`src/rtl/div_if.sv`:
```
// ---------------------------------------------------------------------------
// div_if -- request/response bundle between the EX stage and div_unit.
//
// Signals:
//   start      : request pulse; operands and op are sampled when accepted
//   flush      : pipeline flush; aborts any operation in flight
//   div_op     : 00=DIV, 01=DIVU, 10=REM, 11=REMU
//   data1      : dividend (rs1)
//   data2      : divisor (rs2)
//   busy       : high while an operation is in flight (stall request)
//   done       : one-cycle pulse, div_result valid
//   div_result : quotient or remainder of the captured op
//
// Modports: master (pipeline side), slave (divider side).
// ---------------------------------------------------------------------------
interface div_if #(
  parameter int XLEN = 32
);
  logic            start;
  logic            flush;
  logic [1:0]      div_op;
  logic [XLEN-1:0] data1;
  logic [XLEN-1:0] data2;
  logic            busy;
  logic            done;
  logic [XLEN-1:0] div_result;

  modport master (
    output start, flush, div_op, data1, data2,
    input  busy, done, div_result
  );

  modport slave (
    input  start, flush, div_op, data1, data2,
    output busy, done, div_result
  );
endinterface

```
`src/rtl/div_unit.sv`:
```
// ---------------------------------------------------------------------------
// div_unit -- iterative radix-2 restoring divider for RV32M DIV/DIVU/REM/REMU.
//
// Ports:
//   i_clk   : clock, all state changes on the rising edge
//   i_rst_n : asynchronous active-low reset
//   io_bus  : div_if.slave (start/flush/div_op/data1/data2 in,
//             busy/done/div_result out)
//
// A request accepted at edge N keeps busy high for 32 cycles (one iteration
// per edge on the operand magnitudes), then done pulses for one cycle with the
// signed-corrected result. div_result holds until the next accepted request.
//
// Configuration macro:
//   DIV_EARLY_OUT_EN : when defined, divide-by-zero and signed-overflow
//                      requests skip the iterations and finish after a single
//                      busy cycle. Results are identical either way.
// ---------------------------------------------------------------------------
module div_unit #(
  parameter int XLEN = 32
) (
  input  logic  i_clk,
  input  logic  i_rst_n,
  div_if.slave  io_bus
);

  typedef enum logic [1:0] {
    S_IDLE,
    S_BUSY,
    S_DONE
  } state_t;

  localparam logic [XLEN-1:0] MIN_NEG = {1'b1, {(XLEN-1){1'b0}}};
  localparam logic [XLEN-1:0] ALL_ONES = {XLEN{1'b1}};

  state_t          r_state;
  logic [4:0]      r_cnt;
  logic [1:0]      r_op;
  logic [XLEN-1:0] r_dividend;
  logic [XLEN-1:0] r_divisorMag;
  logic [XLEN-1:0] r_quo;
  logic [XLEN-1:0] r_rem;
  logic            r_negQ;
  logic            r_negR;
  logic            r_divZero;
  logic            r_ovf;
  logic            r_busy;
  logic            r_done;
  logic [XLEN-1:0] r_result;

  // Capture-side decode: DIV and REM (op[0]=0) are the signed flavours.
  logic            w_isSigned;
  logic            w_aNeg;
  logic            w_bNeg;
  logic [XLEN-1:0] w_aMag;
  logic [XLEN-1:0] w_bMag;
  logic            w_divZero;
  logic            w_ovf;

  assign w_isSigned = ~io_bus.div_op[0];
  assign w_aNeg     = w_isSigned & io_bus.data1[XLEN-1];
  assign w_bNeg     = w_isSigned & io_bus.data2[XLEN-1];
  assign w_aMag     = w_aNeg ? (~io_bus.data1 + 1'b1) : io_bus.data1;
  assign w_bMag     = w_bNeg ? (~io_bus.data2 + 1'b1) : io_bus.data2;
  assign w_divZero  = (io_bus.data2 == '0);
  assign w_ovf      = w_isSigned & (io_bus.data1 == MIN_NEG) & (io_bus.data2 == ALL_ONES);

  // One restoring step: shift the next dividend bit into the partial
  // remainder and subtract the divisor if it fits. r_quo starts as the
  // dividend magnitude and is shifted out MSB-first while quotient bits
  // shift in at the bottom.
  logic [XLEN:0]   w_shift;
  logic [XLEN:0]   w_diff;
  logic            w_fits;
  logic [XLEN-1:0] w_nextRem;
  logic [XLEN-1:0] w_nextQuo;

  assign w_shift   = {r_rem, r_quo[XLEN-1]};
  assign w_diff    = w_shift - {1'b0, r_divisorMag};
  assign w_fits    = ~w_diff[XLEN];
  assign w_nextRem = w_fits ? w_diff[XLEN-1:0] : w_shift[XLEN-1:0];
  assign w_nextQuo = {r_quo[XLEN-2:0], w_fits};

  // Divide-by-zero and overflow are resolved from the captured flags so the
  // signed quotient of x/0 is all ones rather than a sign-corrected value.
  logic [XLEN-1:0] w_special;
  logic [XLEN-1:0] w_quoSigned;
  logic [XLEN-1:0] w_remSigned;
  logic [XLEN-1:0] w_finalResult;
  logic            w_earlyOut;

  assign w_special     = r_op[1] ? (r_divZero ? r_dividend : '0)
                                 : (r_divZero ? ALL_ONES : MIN_NEG);
  assign w_quoSigned   = r_negQ ? (~w_nextQuo + 1'b1) : w_nextQuo;
  assign w_remSigned   = r_negR ? (~w_nextRem + 1'b1) : w_nextRem;
  assign w_finalResult = (r_divZero | r_ovf) ? w_special
                                             : (r_op[1] ? w_remSigned : w_quoSigned);

`ifdef DIV_EARLY_OUT_EN
  assign w_earlyOut = r_divZero | r_ovf;
`else
  assign w_earlyOut = 1'b0;
`endif

  // Control FSM plus datapath registers. busy/done are registered alongside
  // the state so they are glitch-free for the hazard unit. Flush beats start
  // in every state and never touches the result register.
  always_ff @(posedge i_clk or negedge i_rst_n) begin
    if (!i_rst_n) begin
      r_state      <= S_IDLE;
      r_cnt        <= '0;
      r_op         <= '0;
      r_dividend   <= '0;
      r_divisorMag <= '0;
      r_quo        <= '0;
      r_rem        <= '0;
      r_negQ       <= 1'b0;
      r_negR       <= 1'b0;
      r_divZero    <= 1'b0;
      r_ovf        <= 1'b0;
      r_busy       <= 1'b0;
      r_done       <= 1'b0;
      r_result     <= '0;
    end else begin
      case (r_state)
        S_IDLE, S_DONE: begin
          r_done <= 1'b0;
          if (io_bus.start && !io_bus.flush) begin
            r_state      <= S_BUSY;
            r_busy       <= 1'b1;
            r_cnt        <= '0;
            r_op         <= io_bus.div_op;
            r_dividend   <= io_bus.data1;
            r_divisorMag <= w_bMag;
            r_quo        <= w_aMag;
            r_rem        <= '0;
            r_negQ       <= w_aNeg ^ w_bNeg;
            r_negR       <= w_aNeg;
            r_divZero    <= w_divZero;
            r_ovf        <= w_ovf;
          end else begin
            r_state <= S_IDLE;
            r_busy  <= 1'b0;
          end
        end
        S_BUSY: begin
          if (io_bus.flush) begin
            r_state <= S_IDLE;
            r_busy  <= 1'b0;
            r_done  <= 1'b0;
          end else if (w_earlyOut) begin
            r_state  <= S_DONE;
            r_busy   <= 1'b0;
            r_done   <= 1'b1;
            r_result <= w_special;
          end else begin
            r_quo <= w_nextQuo;
            r_rem <= w_nextRem;
            r_cnt <= r_cnt + 5'd1;
            if (r_cnt == 5'd31) begin
              r_state  <= S_DONE;
              r_busy   <= 1'b0;
              r_done   <= 1'b1;
              r_result <= w_finalResult;
            end
          end
        end
        default: begin
          r_state <= S_IDLE;
          r_busy  <= 1'b0;
          r_done  <= 1'b0;
        end
      endcase
    end
  end

  assign io_bus.busy       = r_busy;
  assign io_bus.done       = r_done;
  assign io_bus.div_result = r_result;

endmodule
```
`src/flat_wrapper.sv`:
```
// flat-port wrapper written by rule: the top's interface ports become plain ports
module div_unit_flat 
#(
  parameter int XLEN = 32
)
  (i_clk, i_rst_n, io_bus_start, io_bus_flush, io_bus_div_op, io_bus_data1, io_bus_data2, io_bus_busy, io_bus_done, io_bus_div_result);
  div_if #(.XLEN(XLEN)) io_bus_i ();
  input  logic i_clk;
  input  logic i_rst_n;
  input wire logic [$bits(io_bus_i.start)-1:0] io_bus_start;
  input wire logic [$bits(io_bus_i.flush)-1:0] io_bus_flush;
  input wire logic [$bits(io_bus_i.div_op)-1:0] io_bus_div_op;
  input wire logic [$bits(io_bus_i.data1)-1:0] io_bus_data1;
  input wire logic [$bits(io_bus_i.data2)-1:0] io_bus_data2;
  output wire logic [$bits(io_bus_i.busy)-1:0] io_bus_busy;
  output wire logic [$bits(io_bus_i.done)-1:0] io_bus_done;
  output wire logic [$bits(io_bus_i.div_result)-1:0] io_bus_div_result;
  assign io_bus_i.start = io_bus_start;
  assign io_bus_i.flush = io_bus_flush;
  assign io_bus_i.div_op = io_bus_div_op;
  assign io_bus_i.data1 = io_bus_data1;
  assign io_bus_i.data2 = io_bus_data2;
  assign io_bus_busy = io_bus_i.busy;
  assign io_bus_done = io_bus_i.done;
  assign io_bus_div_result = io_bus_i.div_result;
  div_unit #(.XLEN(XLEN)) u_core (.i_clk(i_clk), .i_rst_n(i_rst_n), .io_bus(io_bus_i));
endmodule
```
`config.mk`:
```
export PLATFORM = asap7
export DESIGN_NAME = div_unit_flat
export DESIGN_NICKNAME = d
export VERILOG_FILES = /design/src/rtl/div_if.sv /design/src/rtl/div_unit.sv /design/src/flat_wrapper.sv
export SDC_FILE = /design/constraint.sdc
export NUM_CORES = 1
export LEC_CHECK = 0
export BUFFER_PORTS_ARGS = -buffer_cell BUFx2_ASAP7_75t_R
export CAP_MARGIN = 20
export CORE_ASPECT_RATIO = 2
export CORE_UTILIZATION = 45
export CORNER = TC
export DETAILED_ROUTE_END_ITERATION = 12
export PLACE_DENSITY = 0.61
export SETUP_SLACK_MARGIN = 30.0
export SYNTH_ARGS = -nofsm -noshare
export SYNTH_HDL_FRONTEND = slang
export SYNTH_SLANG_ARGS = --single-unit
```
`constraint.sdc`:
```
# times in ps, capacitances in fF
create_clock -name i_clk -period 1390 [get_ports i_clk]
set_input_delay 69.5 -clock i_clk [delete_from_list [all_inputs] [get_ports i_clk]]
set_output_delay 69.5 -clock i_clk [all_outputs]
set_load 10 [all_outputs]
```
Word level (Yosys, flattened, before mapping)
Cells that the tools add are included.

Bitwise gates (word level): 13. Reductions and logical operators: 9. Mux-type cells: 30. Equality and inequality tests: 8. Add/sub/neg operators: 6.

Operators by type and width (number): 32-bit 2-to-1 mux (13); 32-bit by 1-bit adder with 32-bit output (second input constant) (4); 32-bit NOT (4); 32-bit case mux with 2 select lines (2); 32-bit == test (second input constant) (2); 33-bit by 32-bit subtractor with 33-bit output (1); 32-bit logical NOT (1); 31-bit 2-to-1 mux (1); 5-bit 2-to-1 mux (2); 5-bit case mux with 2 select lines (1); 1-bit 2-to-1 mux (7); 3-bit AND reduction (2); 5-bit by 1-bit adder with 5-bit output (second input constant) (1); 5-bit == test (second input constant) (1); 1-bit bitwise AND (4); 2-bit 2-to-1 mux (2); 2-bit case mux with 2 select lines (1); 3-bit by 2-bit inequality test with 1-bit output (second input constant) (1); 1-bit NOT (3); 2-bit by 1-bit == test with 1-bit output (second input constant) (1); 2-bit == test (second input constant) (1); 2-bit logical NOT (1); 2-bit by 1-bit inequality test with 1-bit output (second input constant) (1); 2-bit inequality test (second input constant) (1); 8 further kinds (8).

Logic and storage cells: 80. Output and inout port bits: 34. Flip-flop bits (word level): 175. Input port bits: 70.

Longest topological paths before layout
Gate-level depths: netlist (run 1).

Word-level depth: 7. Gate-level depth with buffers: 19. Mapped depth without buffers: 16.

Worst setup path before layout (run 1)
OpenSTA, ideal clock, no wires.

Path type: input-to-reg. Start point: input io_bus_data2[4]. End point: register u_core.r_divisorMag[30]. Cell stages on the path: 14. Required time: 1381.6 ps. Path buffers: 0. Data arrival time: 646.3 ps. Path slack: 735.3 ps. Setup time: 8.4 ps. Cell sequence: OR5x1 > OR4x1 > OR3x1 > OR5x1 > OR5x1 > OR5x1 > OR2x2 > OR3x1 > OR2x2 > OR3x1 > OR3x1 > NAND2x1 > XNOR2x2 > OA21x2.

Word-level cells in the longest chain between the ends: 3.

Ends and longest elaborated chain: start, declared (RTL line flat_wrapper.sv:14) `input wire logic [$bits(io_bus_i.data2)-1:0] io_bus_data2;`; 32-bit NOT (RTL line div_unit.sv:64) `assign w_bMag = w_bNeg ? (~io_bus.data2 + 1'b1) : io_bus.data2;`; 32-bit by 1-bit adder with 32-bit output (RTL line div_unit.sv:64); 32-bit 2-to-1 mux (RTL line div_unit.sv:64); end signal, assigned (RTL line div_unit.sv:134) `r_divisorMag <= w_bMag;`; end, declared (RTL line div_unit.sv:40) `logic [XLEN-1:0] r_divisorMag;`.

Every way passes these cells. A chain may end at the register's enable or synchronous reset.

Worst setup path after layout (run 1)
Start point: register u_core.r_divisorMag[0]. End point: register u_core.r_result[29] (netlist: u_core.io_bus.div_result[29]).

Word-level cells in the longest chain between the ends: 7. Elaborated cells between the ends (all ways): 11. Classes of those cells: 3 x add/sub; 5 x mux; 3 x bitwise.

Ends and longest elaborated chain: 33-bit by 32-bit subtractor with 33-bit output (*) (RTL line div_unit.sv:79) `assign w_diff = w_shift - {1'b0, r_divisorMag};`; 32-bit 2-to-1 mux or 1-bit NOT (tied branches) (RTL line div_unit.sv:81, div_unit.sv:80); 32-bit NOT, on equally long branches (RTL line div_unit.sv:95, div_unit.sv:94); 32-bit by 1-bit adder with 32-bit output, on equally long branches (RTL line div_unit.sv:95, div_unit.sv:94); 32-bit 2-to-1 mux, on equally long branches (RTL line div_unit.sv:95, div_unit.sv:94); 32-bit 2-to-1 mux (*) (RTL line div_unit.sv:97) `: (r_op[1] ? w_remSigned : w_quoSigned);`; 32-bit 2-to-1 mux (*) (RTL line div_unit.sv:96) `assign w_finalResult = (r_divZero | r_ovf) ? w_special`; end signal, assigned (RTL line div_unit.sv:155) `r_result <= w_special;`; end signal, assigned (RTL line div_unit.sv:164) `r_result <= w_finalResult;`; end, declared (RTL line div_unit.sv:49) `logic [XLEN-1:0] r_result;`.

Every way passes the cells marked *; elsewhere a longest branch is shown, timed or not.

==> results.md, run 1 <==
• 0.125 — total routing resource utilization after global routing
• u_core.io_bus.div_result[29]$_DFFE_PN0P_ — critical register-to-register path endpoint
• 115 — Placement Rows
• 3.69 mm — total M3 wirelength after detailed routing
• 4040 mW/mm² — total power divided by cell area
• 0.454 — Initial Utilization
• 1452 ps — Required @ worst endpoint
• 1 — Final Hold Vio Count
• 2097 — placed cell count
• AO21x1_ASAP7_75t_R — most common library cell in the layout ignoring fill and taps
• -0.242 ps — worst hold margin
• complete, but fails checks — result of the run
• 1.91 mm — post-route M2 wirelength
• negative hold slack — violations in the final reports
• 6.13 mm — wire length after detailed routing
• 0.502 — final cell utilization of the core
• 0.252 — Max-Slew Margin vs Limit
• 10.5% — area growth from synthesis to layout
• reg2reg — critical path type
• 0.618 — portion of total power attributed to combinational logic
• 0.298 — register area share after synthesis
• flip-flop — category of the worst setup path capture point
• 905 ps — minimum clock period
• 103 — count of buffers from port buffering
• done — TritonCTS clock tree
• 8.47 ps — setup skew after layout
• 0 — final-report max-slew violation count
• flip-flop — startpoint kind of the worst setup timing path
• M6 — max layer used
• 0 — Resized Gates After CTS
• 36 — number of library cell types mapped by synthesis
• 485 ps — slack of the worst reg-to-reg path
• 0 — number of nets with antenna violations after detailed routing
• 1682 — Synth Instances
• 968 ps — crit path DAT
• 2765 — fill cell instance count of the final layout
• 17000 — detailed-route via count
• 4.78 mm — Final HPWL DP
• 0.167 — portion of total power attributed to the clock network
• 2129 — Final Non-Filler Cells
• 16 — number of cells on the worst reg-to-reg path
• 33.2 µm — height of the die
• 2 — CTS max path bufs
• 0 — overall overflow remaining after global route
• 0.445 mW — power dissipated by switching net loads
• 356 µm — detailed-routed wire length on M4
• 8.99 mm — first-pass GRT wire length
• 0 — DRC errors left
• 84 ps — latest clock arrival within the worst-skew pair
• 15500 — vias in the first global route
• 172 — number of storage elements in the synthesis netlist
• 90 — pin count of the biggest net entering global routing
• 15 ps — clock slew at reported path FFs
• 585 µm² — full die area
• 17.6 µm — x dimension of the die
• u_core.r_divisorMag[0]$_DFFE_PN0P_ — reg-to-reg startpoint
• 186 nW — static leakage
• 0 — Max Cap Viol
• 1560 µV — worst voltage drop across the vdd grid
• 195 x AO21x1_ASAP7_75t_R, 172 x DFFASRHQNx1_ASAP7_75t_R, 172 x TIEHIx1_ASAP7_75t_R, 131 x INVx1_ASAP7_75t_R, 115 x AND2x2_ASAP7_75t_R — most used cells in the layout excluding fill and tap cells
• 0.130 µm² — average instance area after synthesis
• false — setup repair after global routing missed its margin
• BUFx8_ASAP7_75t_R — clock tree root driver cell
• 0.534 mW — cell internal pwr
• 0.632 — final estimated routing congestion in global placement
• 0.454 — fraction of power spent switching nets
• 172 — clock tree sinks
• 0 — Setup-failing EPs final
• 1957 — final net count
• 0 — diode insertion count for antenna repair
• 4 — total iterations of the first detailed-routing run
• 239 ps — Worst-Margin Slew
• 0 — Setup Buffers After CTS
• 17 — number of buffers added by the clock tree synthesis step
• 29 — Max FO, Critical Path
• 0 ps — Setup TNS
• 219 µm² — Synth Cell Area
• in2async — type of the most critical hold path
• 0.651 — post-route fraction of the period consumed by the critical path
• 0 — hold buffer count at cts
• 7.98 — number of vias per cell
• 1.10 GHz — maximum achievable frequency
• 104 — number of ports placed on the die boundary
• 0.216 — sequential power share
• 0.358 — share of post-route cells with drive strength above 1
• 4 — count of H-tree levels built during CTS
• 1 — number of warnings reported in the yosys synthesis log
• 483 µm² — area of the core
• 328 — initial drt markers
• 2.88 µm — Wirelength per Cell
[cells in the mapped netlist]
library cell	count	area (µm²)
AO32x1_ASAP7_75t_R	19	2.22
XOR2x2_ASAP7_75t_R	46	7.38
AOI22x1_ASAP7_75t_R	7	1.02
AND4x1_ASAP7_75t_R	38	3.88
NOR3x1_ASAP7_75t_R	5	0.802
OR2x2_ASAP7_75t_R	30	2.62
NAND2x1_ASAP7_75t_R	97	8.49
XNOR2x2_ASAP7_75t_R	114	18.3
FAx1_ASAP7_75t_R	1	0.204
OA21x2_ASAP7_75t_R	104	10.6
TIEHIx1_ASAP7_75t_R	1	0.0437
OA22x2_ASAP7_75t_R	6	0.875
OA222x2_ASAP7_75t_R	3	0.525
OAI21x1_ASAP7_75t_R	38	4.43
AO22x1_ASAP7_75t_R	9	1.18
MAJx2_ASAP7_75t_R	8	1.05
AND5x1_ASAP7_75t_R	14	1.63
OAI22x1_ASAP7_75t_R	26	3.79
NOR2x1_ASAP7_75t_R	46	4.02
OR5x1_ASAP7_75t_R	5	0.583
AOI211x1_ASAP7_75t_R	11	1.92
OR4x1_ASAP7_75t_R	12	1.22
OR3x1_ASAP7_75t_R	82	7.17
BUFx2_ASAP7_75t_R	101	7.36
AOI21x1_ASAP7_75t_R	39	4.55
AO31x2_ASAP7_75t_R	13	3.03
AND3x1_ASAP7_75t_R	81	7.09
DFFASRHQNx1_ASAP7_75t_R	172	65.2
OA31x2_ASAP7_75t_R	11	2.41
AO21x1_ASAP7_75t_R	195	17.1
OA211x2_ASAP7_75t_R	79	9.21
AO221x1_ASAP7_75t_R	18	2.62
AND2x2_ASAP7_75t_R	115	10.1
INVx1_ASAP7_75t_R	132	5.77
NAND3x1_ASAP7_75t_R	2	0.321
AO211x2_ASAP7_75t_R	2	0.467
[kinds of logic (layout without fill, tap and decap cells)]
kind of cell / after synthesis / count (layout) / share of synthesized area
xor+xnor: 160 / 160 / 0.117
other cells: 1 / 172 / 0.000200
flops: 172 / 172 / 0.298
compound gates: 580 / 580 / 0.301
fa+ha+maj: 9 / 9 / 0.00572
buf+inv: 233 / 279 / 0.0600
simple gates: 527 / 527 / 0.219
[metrics by stage]
stage	hold WS [ps]	power, mW	cell area [µm²]	setup slack [ps]
after floorplan	48.3	0.725	227	735
after global placement	56.1	0.805	235	517
after detailed placement	56.5	0.805	235	504
after CTS	4.94	0.972	242	498
after global routing	1.69	1.00	242	459
final	-0.242	0.979	242	485
[state kept, by name, indices dropped and copies added, names as in the netlist]
register,cells
u_core.r_divisorMag,32
u_core.r_dividend,32
u_core.io_bus.div_result,32
u_core.r_negR,1
u_core.r_divZero,1
u_core.r_state,2
u_core.r_rem,32
u_core.r_negQ,1
u_core.r_quo,32
u_core.r_cnt,5
u_core.r_ovf,1
u_core.r_op,1
[how the worst max path moves through the flow]
stage / from / to / slack [ps] / cells after the start
floorplan: io_bus_data2[4] / u_core.r_divisorMag[30]$_DFFE_PN0P_ / 735 / 14
global placement: u_core.r_divisorMag[0]$_DFFE_PN0P_ / u_core.io_bus.div_result[29]$_DFFE_PN0P_ / 517 / 16
detailed placement: u_core.r_divisorMag[0]$_DFFE_PN0P_ / u_core.io_bus.div_result[21]$_DFFE_PN0P_ / 504 / 16
CTS: u_core.r_divisorMag[0]$_DFFE_PN0P_ / u_core.io_bus.div_result[31]$_DFFE_PN0P_ / 498 / 16
global route: u_core.r_divisorMag[0]$_DFFE_PN0P_ / u_core.io_bus.div_result[21]$_DFFE_PN0P_ / 459 / 16
finish: u_core.r_divisorMag[0]$_DFFE_PN0P_ / u_core.io_bus.div_result[29]$_DFFE_PN0P_ / 485 / 16
[per-layer routing]
| metal | vias up | GRT usage |
|---|---|---|
| M5 | 2 | 0.0290 |
| M2 | 9802 | 0.235 |
| M7 | - | 0 |
| M1 | 6219 | - |
| M4 | 100 | 0.0186 |
| M6 | 0 | 0 |
| M3 | 867 | 0.314 |
[layout make-up]
type                    count  area (µm²)  area share
inverters                 132        5.79      0.0239
clock buffers              19        5.69      0.0235
flip-flops and latches    172        65.2       0.269
well taps                 230        6.71      0.0277
tie cells                 172        7.52      0.0311
clock inverters            13        1.90     0.00783
repair buffers            115        8.66      0.0358
multi-input cells        1276         141       0.581
[critical path: stages (launching register included)]
cell and delay, ps:
DFFASRHQNx1_ASAP7_75t_R 65, INVx1_ASAP7_75t_R 28, AND2x2_ASAP7_75t_R 33, FAx1_ASAP7_75t_R 33, MAJx2_ASAP7_75t_R 35, OA21x2_ASAP7_75t_R 25, OA211x2_ASAP7_75t_R 33, OAI21x1_ASAP7_75t_R 22
AO21x1_ASAP7_75t_R 57, AO21x1_ASAP7_75t_R 104, NAND2x1_ASAP7_75t_R 155, AO21x1_ASAP7_75t_R 77, AND4x1_ASAP7_75t_R 80, AND4x1_ASAP7_75t_R 57, AND3x1_ASAP7_75t_R 31, AO21x1_ASAP7_75t_R 16
OA22x2_ASAP7_75t_R 22
[power by group through the flow]
stage	clock, mW	combinational [mW]	sequential (mW)
floorplan	0	0.527	0.197
global placement	0	0.593	0.213
detailed placement	0	0.592	0.213
CTS	0.164	0.597	0.211
global route	0.169	0.622	0.214
finish	0.163	0.605	0.211
(Power assumes the default switching activity.)
==> run 2, diff against run 1 <==
Settings changed: PLACE_DENSITY 0.61 to 0.63.
Clock period 1390 ps to 820 ps, I/O delays scaled along.
==> results.md, run 2 (synthesis results as in run 1) <==
• 15800 — vias in the first global route, +1.3%
• 0.235 — M2 track utilization from global routing, +0.000710
• 0.620 — final estimated routing congestion in global placement, -1.9%
• 817 ps — crit path DAT, -151 ps
• 0.306 — M3 Usage GRT, -0.00769
• in2reg — type of the most critical hold path
• 880 ps — Required @ worst endpoint, -573 ps
• 195 x AO21x1_ASAP7_75t_R, 172 x DFFASRHQNx1_ASAP7_75t_R, 172 x TIEHIx1_ASAP7_75t_R, 159 x BUFx2_ASAP7_75t_R, 131 x INVx1_ASAP7_75t_R — most used cells in the layout excluding fill and tap cells
• 585 µm² — full die area, unchanged
• 33.2 µm — height of the die, unchanged
• 17 — number of buffers added by the clock tree synthesis step, unchanged
• 0 — diode insertion count for antenna repair, unchanged
• 13 — Max FO, Critical Path, -55%
• M3 — most congested layer reported by global routing
• 0 — Setup Buffers After CTS, unchanged
• 7.84 — number of vias per cell, -1.7%
• 17.6 µm — x dimension of the die, unchanged
• 0.924 — post-route fraction of the period consumed by the critical path, +0.273
• 4040 µV — worst voltage drop across the vdd grid, +160%
• false — setup repair after global routing missed its margin
• 2019 — final net count, +3.2%
• OA211x2_ASAP7_75t_R — most repeated library cell on the critical path
• 1.32 GHz — maximum achievable frequency, +20%
• compound AO/OA/AOI/OAI gates — family of cells with the greatest summed delay on the critical path
• 97 — pin count of the biggest net entering global routing, +7.8%
• 0 — Final Hold Vio Count, -1
• 0 — DRC errors left, unchanged
• 4 — count of H-tree levels built during CTS, unchanged
• 0 — number of nets with antenna violations after detailed routing, unchanged
• flip-flop — category of the worst setup path capture point
• 6.08 mm — wire length after detailed routing, -0.69%
• 79 ps — largest stage delay on the critical path, -76 ps
• 248 ps — Worst-Margin Slew, +9.23 ps
• 0.0177 — M4 layer usage reported by global route, -0.000882
• 85 ps — latest clock arrival within the worst-skew pair, about the same
• AND3x1_ASAP7_75t_R — cell with the largest stage delay on the worst path
• reg2reg — critical path type
• 103 — count of buffers from port buffering, unchanged
• 1 — crit path buf inv count, unchanged
• done — TritonCTS clock tree
• flip-flop — startpoint kind of the worst setup timing path
• 406 — initial drt markers, +24%
• 104 — number of ports placed on the die boundary, unchanged
• 115 — Placement Rows, unchanged
• 2609 — fill cell instance count of the final layout, -5.6%
• 17200 — detailed-route via count, +1.1%
• BUFx8_ASAP7_75t_R — clock tree root driver cell
• 0.125 — total routing resource utilization after global routing, -0.000188
• 0 ps — Setup TNS, unchanged
• 172 — clock tree sinks, unchanged
• 4.75 mm — Final HPWL DP, -0.58%
• 15 ps — clock slew at reported path FFs, about the same
• 9.48 ps — setup skew after layout, +1.01 ps
• 3.88 ps — worst hold margin, +4.12 ps
• 2 — CTS max path bufs, unchanged
• 0 — Max Cap Viol, unchanged
• 4 — total iterations of the first detailed-routing run, unchanged
• 0.454 — Initial Utilization, unchanged
• 9.02 mm — first-pass GRT wire length, +0.30%
• 483 µm² — area of the core, unchanged
• 2.78 µm — Wirelength per Cell, -3.5%
• completed — result of the run
• 0 — final-report max-slew violation count, unchanged
• 12.7% — area growth from synthesis to layout
• 758 ps — minimum clock period, -148 ps
• 0 — Setup-failing EPs final, unchanged
• AO21x1_ASAP7_75t_R — most common library cell in the layout ignoring fill and taps
• 0.378 — share of post-route cells with drive strength above 1, +0.0203
• 0 — overall overflow remaining after global route, unchanged
• 6710 mW/mm² — total power divided by cell area, +66%
• 0.224 — Max-Slew Margin vs Limit, -0.0289
• 191 nW — static leakage, +2.7%
• INVx1, AND2x2, FAx1, MAJx2, OA21x2, OA211x2, OAI21x1, AO21x1, AND3x1, OA211x2, OA211x2, AND4x1, AND4x1, AND3x1, AO21x1, OA22x2 — sequence of cells on the critical path
[run 2: cell types whose count changed in the layout (fill, tap and decap cells not counted)]
cell / change
INVx4_ASAP7_75t_R: -1
INVx5_ASAP7_75t_R: +1
INVx3_ASAP7_75t_R: -2
INVx8_ASAP7_75t_R: -1
BUFx2_ASAP7_75t_R: +57
INVx6_ASAP7_75t_R: +2
BUFx10_ASAP7_75t_R: +1
BUFx3_ASAP7_75t_R: +5
[run 2: area by class of cell]
cell class,count,area (µm²),area share
multi-input combinational,1276,141,0.570
sequential,172,65.2,0.264
timing repair buffer,177,13.3,0.0537
tie,172,7.52,0.0305
tap,230,6.71,0.0272
clock buffer,20,5.89,0.0239
inverter,132,5.79,0.0234
clock inverter,12,1.85,0.00750
[run 2: metal layers]
metal	wire length, µm	part of all wire
M2	1900	0.31
M5	232	0.038
M6	0	0
M4	353	0.058
M7	0	0
M3	3600	0.59
[run 2: tightest hold or removal path, stage by stage]
cell,delay (ps)
BUFx2_ASAP7_75t_R,15
BUFx2_ASAP7_75t_R,22
AO21x1_ASAP7_75t_R,22
[run 2: per-stage QoR]
step                std cells  setup slack [ps]  total power [mW]  cell area, µm²   util
floorplan                1853               170              1.23             227      -
global placement         2102              89.0              1.36             235  0.487
detailed placement       2102              78.6              1.36             235  0.487
CTS                      2190              71.3              1.65             247  0.511
global route             2191              44.1              1.71             247  0.511
finish                   2191              62.5              1.66             247  0.511
[run 2: worst paths after layout]
check	startpoint	to	slack, ps	cells after the start
setup / recovery	u_core.r_divisorMag[0]$_DFFE_PN0P_	u_core.io_bus.div_result[29]$_DFFE_PN0P_	62	16
hold / removal	io_bus_data1[29]	u_core.r_dividend[29]$_DFFE_PN0P_	4	3
setup reg to reg	u_core.r_divisorMag[0]$_DFFE_PN0P_	u_core.io_bus.div_result[29]$_DFFE_PN0P_	62	16
hold reg to reg	u_core.r_dividend[0]$_DFFE_PN0P_	u_core.r_dividend[0]$_DFFE_PN0P_	56	1
max in group asynchronous	i_rst_n	u_core.io_bus.div_result[21]$_DFFE_PN0P_	622	4
min in group asynchronous	i_rst_n	u_core.r_dividend[5]$_DFFE_PN0P_	11	3
[run 2: where the power goes]
group / internal, mW / switching, mW / leakage, nW / total, mW
registers: 0.276 / 0.0795 / 29.1 / 0.356
clock network: 0.161 / 0.120 / 10.8 / 0.281
logic: 0.478 / 0.541 / 151 / 1.02
[run 2: what timing repair did]
item | CTS | global route
resized for setup | 0 | 0
hold buffers | 56 | 1
endpoints found under the hold margin | 89 | 3
==> run 3, diff against run 2 <==
Settings changed: ABC_AREA set to 1.
==> results.md, run 3 <==
• 6.18 mm — wire length after detailed routing, +1.6%
• 120 — Placement Rows, +4.3%
• DFFASRHQNx1_ASAP7_75t_R — most common flop cell mapped by yosys
• flip-flop — startpoint kind of the worst setup timing path
• 525 µm² — area of the core, +8.7%
• 458 µm — detailed-routed wire length on M4, +30%
• 267 µm² — final cell area excluding filler cells, +8.2%
• 18400 — detailed-route via count, +7.1%
• reg2reg — critical path type
• 112 ps — slack of the worst reg-to-reg path, +49 ps
• false — setup repair after global routing missed its margin
• done — TritonCTS clock tree
• 0.274 — register area share after synthesis, -0.0232
• 16400 — vias in the first global route, +4.4%
• 0.259 — M3 Usage GRT, -0.0468
• 0.118 — total routing resource utilization after global routing, -0.00754
• DFFASRHQNx1_ASAP7_75t_R — area leader, netlist
• completed — result of the run
• 341 — initial drt markers, -16%
• 21 — Max FO, Critical Path, +8
• 18.2 µm — x dimension of the die, +3.7%
• 172 — clock tree sinks, unchanged
• 2.44 µm — Wirelength per Cell, -12%
• 254 µm² — Post-DP Area, +8.1%
• BUFx8_ASAP7_75t_R — clock tree root driver cell
• 0 — DRC errors left, unchanged
• 2.36 mm — post-route M2 wirelength, +24%
• 1.41 GHz — maximum achievable frequency, +7.0%
• 0 — Setup-failing EPs final, unchanged
• u_core.r_quo[31]$_DFFE_PN0P_ — critical path launch point
• 113 — pin count of the biggest net entering global routing, +16%
• 0.272 — M2 track utilization from global routing, +0.0369
• 1984 — Synth Instances, +18%
• 4 — total iterations of the first detailed-routing run, unchanged
• 7900 µV — worst voltage drop across the vdd grid, +95%
• 0 — final-report max-slew violation count, unchanged
• in2reg — type of the most critical hold path
• 0 — number of nets with antenna violations after detailed routing, unchanged
• io_bus_data1[22] — worst hold start
• 34.5 µm — height of the die, +3.9%
• 0.864 — post-route fraction of the period consumed by the critical path, -0.0603
• 104 — number of ports placed on the die boundary, unchanged
• 17 — number of buffers added by the clock tree synthesis step, unchanged
• 0.120 µm² — average instance area after synthesis, -8.1%
• M2 — most congested layer reported by global routing
• 879 ps — Required @ worst endpoint, about the same
• 0 — Setup Buffers After CTS, unchanged
• INVx1_ASAP7_75t_R — most common library cell in the layout ignoring fill and taps
• 172 — number of storage elements in the synthesis netlist, unchanged
• 7.26 — number of vias per cell, -7.3%
• 8910 mW/mm² — total power divided by cell area, +33%
• 0 — diode insertion count for antenna repair, unchanged
• 2 — CTS max path bufs, unchanged
• 87 ps — latest clock arrival within the worst-skew pair, +2 ps
• 11.8 ps — setup skew after layout, +2.31 ps
• 0.263 — Max-Slew Margin vs Limit, +0.0397
• 260 x INVx1_ASAP7_75t_R, 257 x NOR2x1_ASAP7_75t_R, 194 x AO21x1_ASAP7_75t_R, 183 x NAND2x1_ASAP7_75t_R, 180 x BUFx2_ASAP7_75t_R — most used cells in the layout excluding fill and tap cells
• 630 µm² — full die area, +7.7%
• 708 ps — minimum clock period, -49.4 ps
• flip-flop — category of the worst setup path capture point
• 0 ps — Setup TNS, unchanged
• 103 — count of buffers from port buffering, unchanged
• INVx1_ASAP7_75t_R — most common cell in the netlist
• 4.75 mm — Final HPWL DP, -0.19%
• 1.00 — share of async-settable or async-resettable flops after synthesis, unchanged
• 0.621 — final estimated routing congestion in global placement, about the same
• 767 ps — crit path DAT, -50 ps
• 238 µm² — Synth Cell Area, +8.5%
• 15 ps — clock slew at reported path FFs, about the same
• 0 — overall overflow remaining after global route, unchanged
• 0 — Final Hold Vio Count, unchanged
• DFFASRHQNx1_ASAP7_75t_R 27%, NOR2x1_ASAP7_75t_R 9.5%, AOI21x1_ASAP7_75t_R 8.6%, AO21x1_ASAP7_75t_R 7.1%, OAI21x1_ASAP7_75t_R 7.1% — largest cells by area after synthesis
• 12.4% — area growth from synthesis to layout
• 3.29 mm — total M3 wirelength after detailed routing, -8.4%
• 1 — number of warnings reported in the yosys synthesis log, unchanged
• 236 ps — Worst-Margin Slew, -12.7 ps
• 262 x INVx1_ASAP7_75t_R, 257 x NOR2x1_ASAP7_75t_R, 194 x AO21x1_ASAP7_75t_R — top cells by instance count after synthesis
• 9.33 mm — first-pass GRT wire length, +3.5%
• 37 — number of library cell types mapped by synthesis, +2.8%
• 0 — Max Cap Viol, unchanged
• u_core.r_quo[31]$_DFFE_PN0P_ — reg-to-reg startpoint
• 0.453 — Initial Utilization, -0.00102
• 2350 — final net count, +16%
• 0.274 — area fraction of the dominant cell type after synthesis, -0.0232
• 0.0194 — M4 layer usage reported by global route, +0.00170
• 0.216 — share of post-route cells with drive strength above 1, -0.162
• 4 — count of H-tree levels built during CTS, unchanged
• 193 nW — static leakage, +0.84%
run 3: changes by cell type in the layout (fill, tap and decap cells not counted), sizes merged, moves of 25 or more:
cell and change:
AND4 -25, OA211 -78, XOR2 +44, OAI21 +107, NOR2 +221, INV +133, OA21 -35, NAND2 +93
OR3 -62, AND2 -62, AOI21 +136, XNOR2 -88
run 3: logic make-up after synthesis:
kind of cell,Yosys count,synth area share
flip-flops,172,0.274
adder cells (fa/ha/maj),1,0.000859
buffers and inverters,356,0.0790
XOR/XNOR,116,0.0783
AO/OA/AOI/OAI,663,0.304
other,1,0.000184
AND/OR/NAND/NOR,675,0.264
run 3: final timing paths:
| check | end | cells past startpoint |
|---|---|---|
| min | u_core.r_dividend[22]$_DFFE_PN0P_ | 3 |
| max in group asynchronous | u_core.io_bus.div_result[20]$_DFFE_PN0P_ | 5 |
| min in group asynchronous | u_core.r_rem[21]$_DFFE_PN0P_ | 4 |
| max | u_core.io_bus.div_result[27]$_DFFE_PN0P_ | 20 |
| min reg2reg | u_core.io_bus.div_result[0]$_DFFE_PN0P_ | 1 |
| max reg2reg | u_core.io_bus.div_result[27]$_DFFE_PN0P_ | 20 |
run 3: power by group:
| group | internal [mW] | leakage, nW | switching (mW) | total (mW) |
|---|---|---|---|---|
| sequential | 0.275 | 28.2 | 0.0825 | 0.358 |
| clock | 0.161 | 10.8 | 0.121 | 0.282 |
| combinational | 0.651 | 154 | 1.09 | 1.74 |
| total | 1.09 | 193 | 1.29 | 2.38 |
run 3: timing repair:
item	in CTS	in global routing
hold buffers	69	9
endpoints found under the hold margin	126	9
gates resized for setup	0	0
setup endpoints to repair	0	0
run 3: cell type report:
class	count	area, µm²
flip-flops and latches	172	65.2
clock buffers	20	5.86
multi-input cells	1455	154
well taps	240	7.00
tie cells	172	7.52
inverters	263	11.5
repair buffers	198	14.9
fillers	2901	258
clock inverters	12	1.49
run 3: worst max-delay path, cell delays in order, from the launching register on:
cell	delay (ps)
DFFASRHQNx1_ASAP7_75t_R	70
INVx1_ASAP7_75t_R	30
NOR2x1_ASAP7_75t_R	20
FAx1_ASAP7_75t_R	46
INVx1_ASAP7_75t_R	27
NOR2x1_ASAP7_75t_R	17
OAI21x1_ASAP7_75t_R	11
OAI21x1_ASAP7_75t_R	27
AOI21x1_ASAP7_75t_R	27
OAI21x1_ASAP7_75t_R	36
NAND2x2_ASAP7_75t_R	56
NAND2x2_ASAP7_75t_R	76
AOI21x1_ASAP7_75t_R	60
NAND2x2_ASAP7_75t_R	27
NOR2x1_ASAP7_75t_R	25
AOI21x1_ASAP7_75t_R	19
NOR3x1_ASAP7_75t_R	25
AND2x2_ASAP7_75t_R	27
OAI21x1_ASAP7_75t_R	13
NAND2x1_ASAP7_75t_R	12
AOI21x1_ASAP7_75t_R	17
run 3: stage by stage:
| step | std cells | utilization | hold WS, ps | setup slack [ps] | power, mW |
|---|---|---|---|---|---|
| 2_1_floorplan | 2155 | - | 19.8 | 233 | 1.88 |
| 3_3_place_gp | 2422 | 0.484 | 56.5 | 129 | 2.08 |
| 3_5_place_dp | 2422 | 0.484 | 56.9 | 121 | 2.08 |
| 4_1_cts | 2523 | 0.508 | 0.477 | 122 | 2.37 |
| 5_1_grt | 2532 | 0.509 | 0.410 | 78.1 | 2.47 |
| 6_report | 2532 | 0.509 | 4.64 | 112 | 2.38 |
run 3: per-layer routing:
| layer | vias to the layer above | part of all wire |
|---|---|---|
| M7 | - | 0 |
| M2 | 10500 | 0.38 |
| M5 | 0 | 0.011 |
| M4 | 57 | 0.074 |
| M3 | 890 | 0.53 |
| M1 | 6984 | - |
| M6 | 0 | 0 |
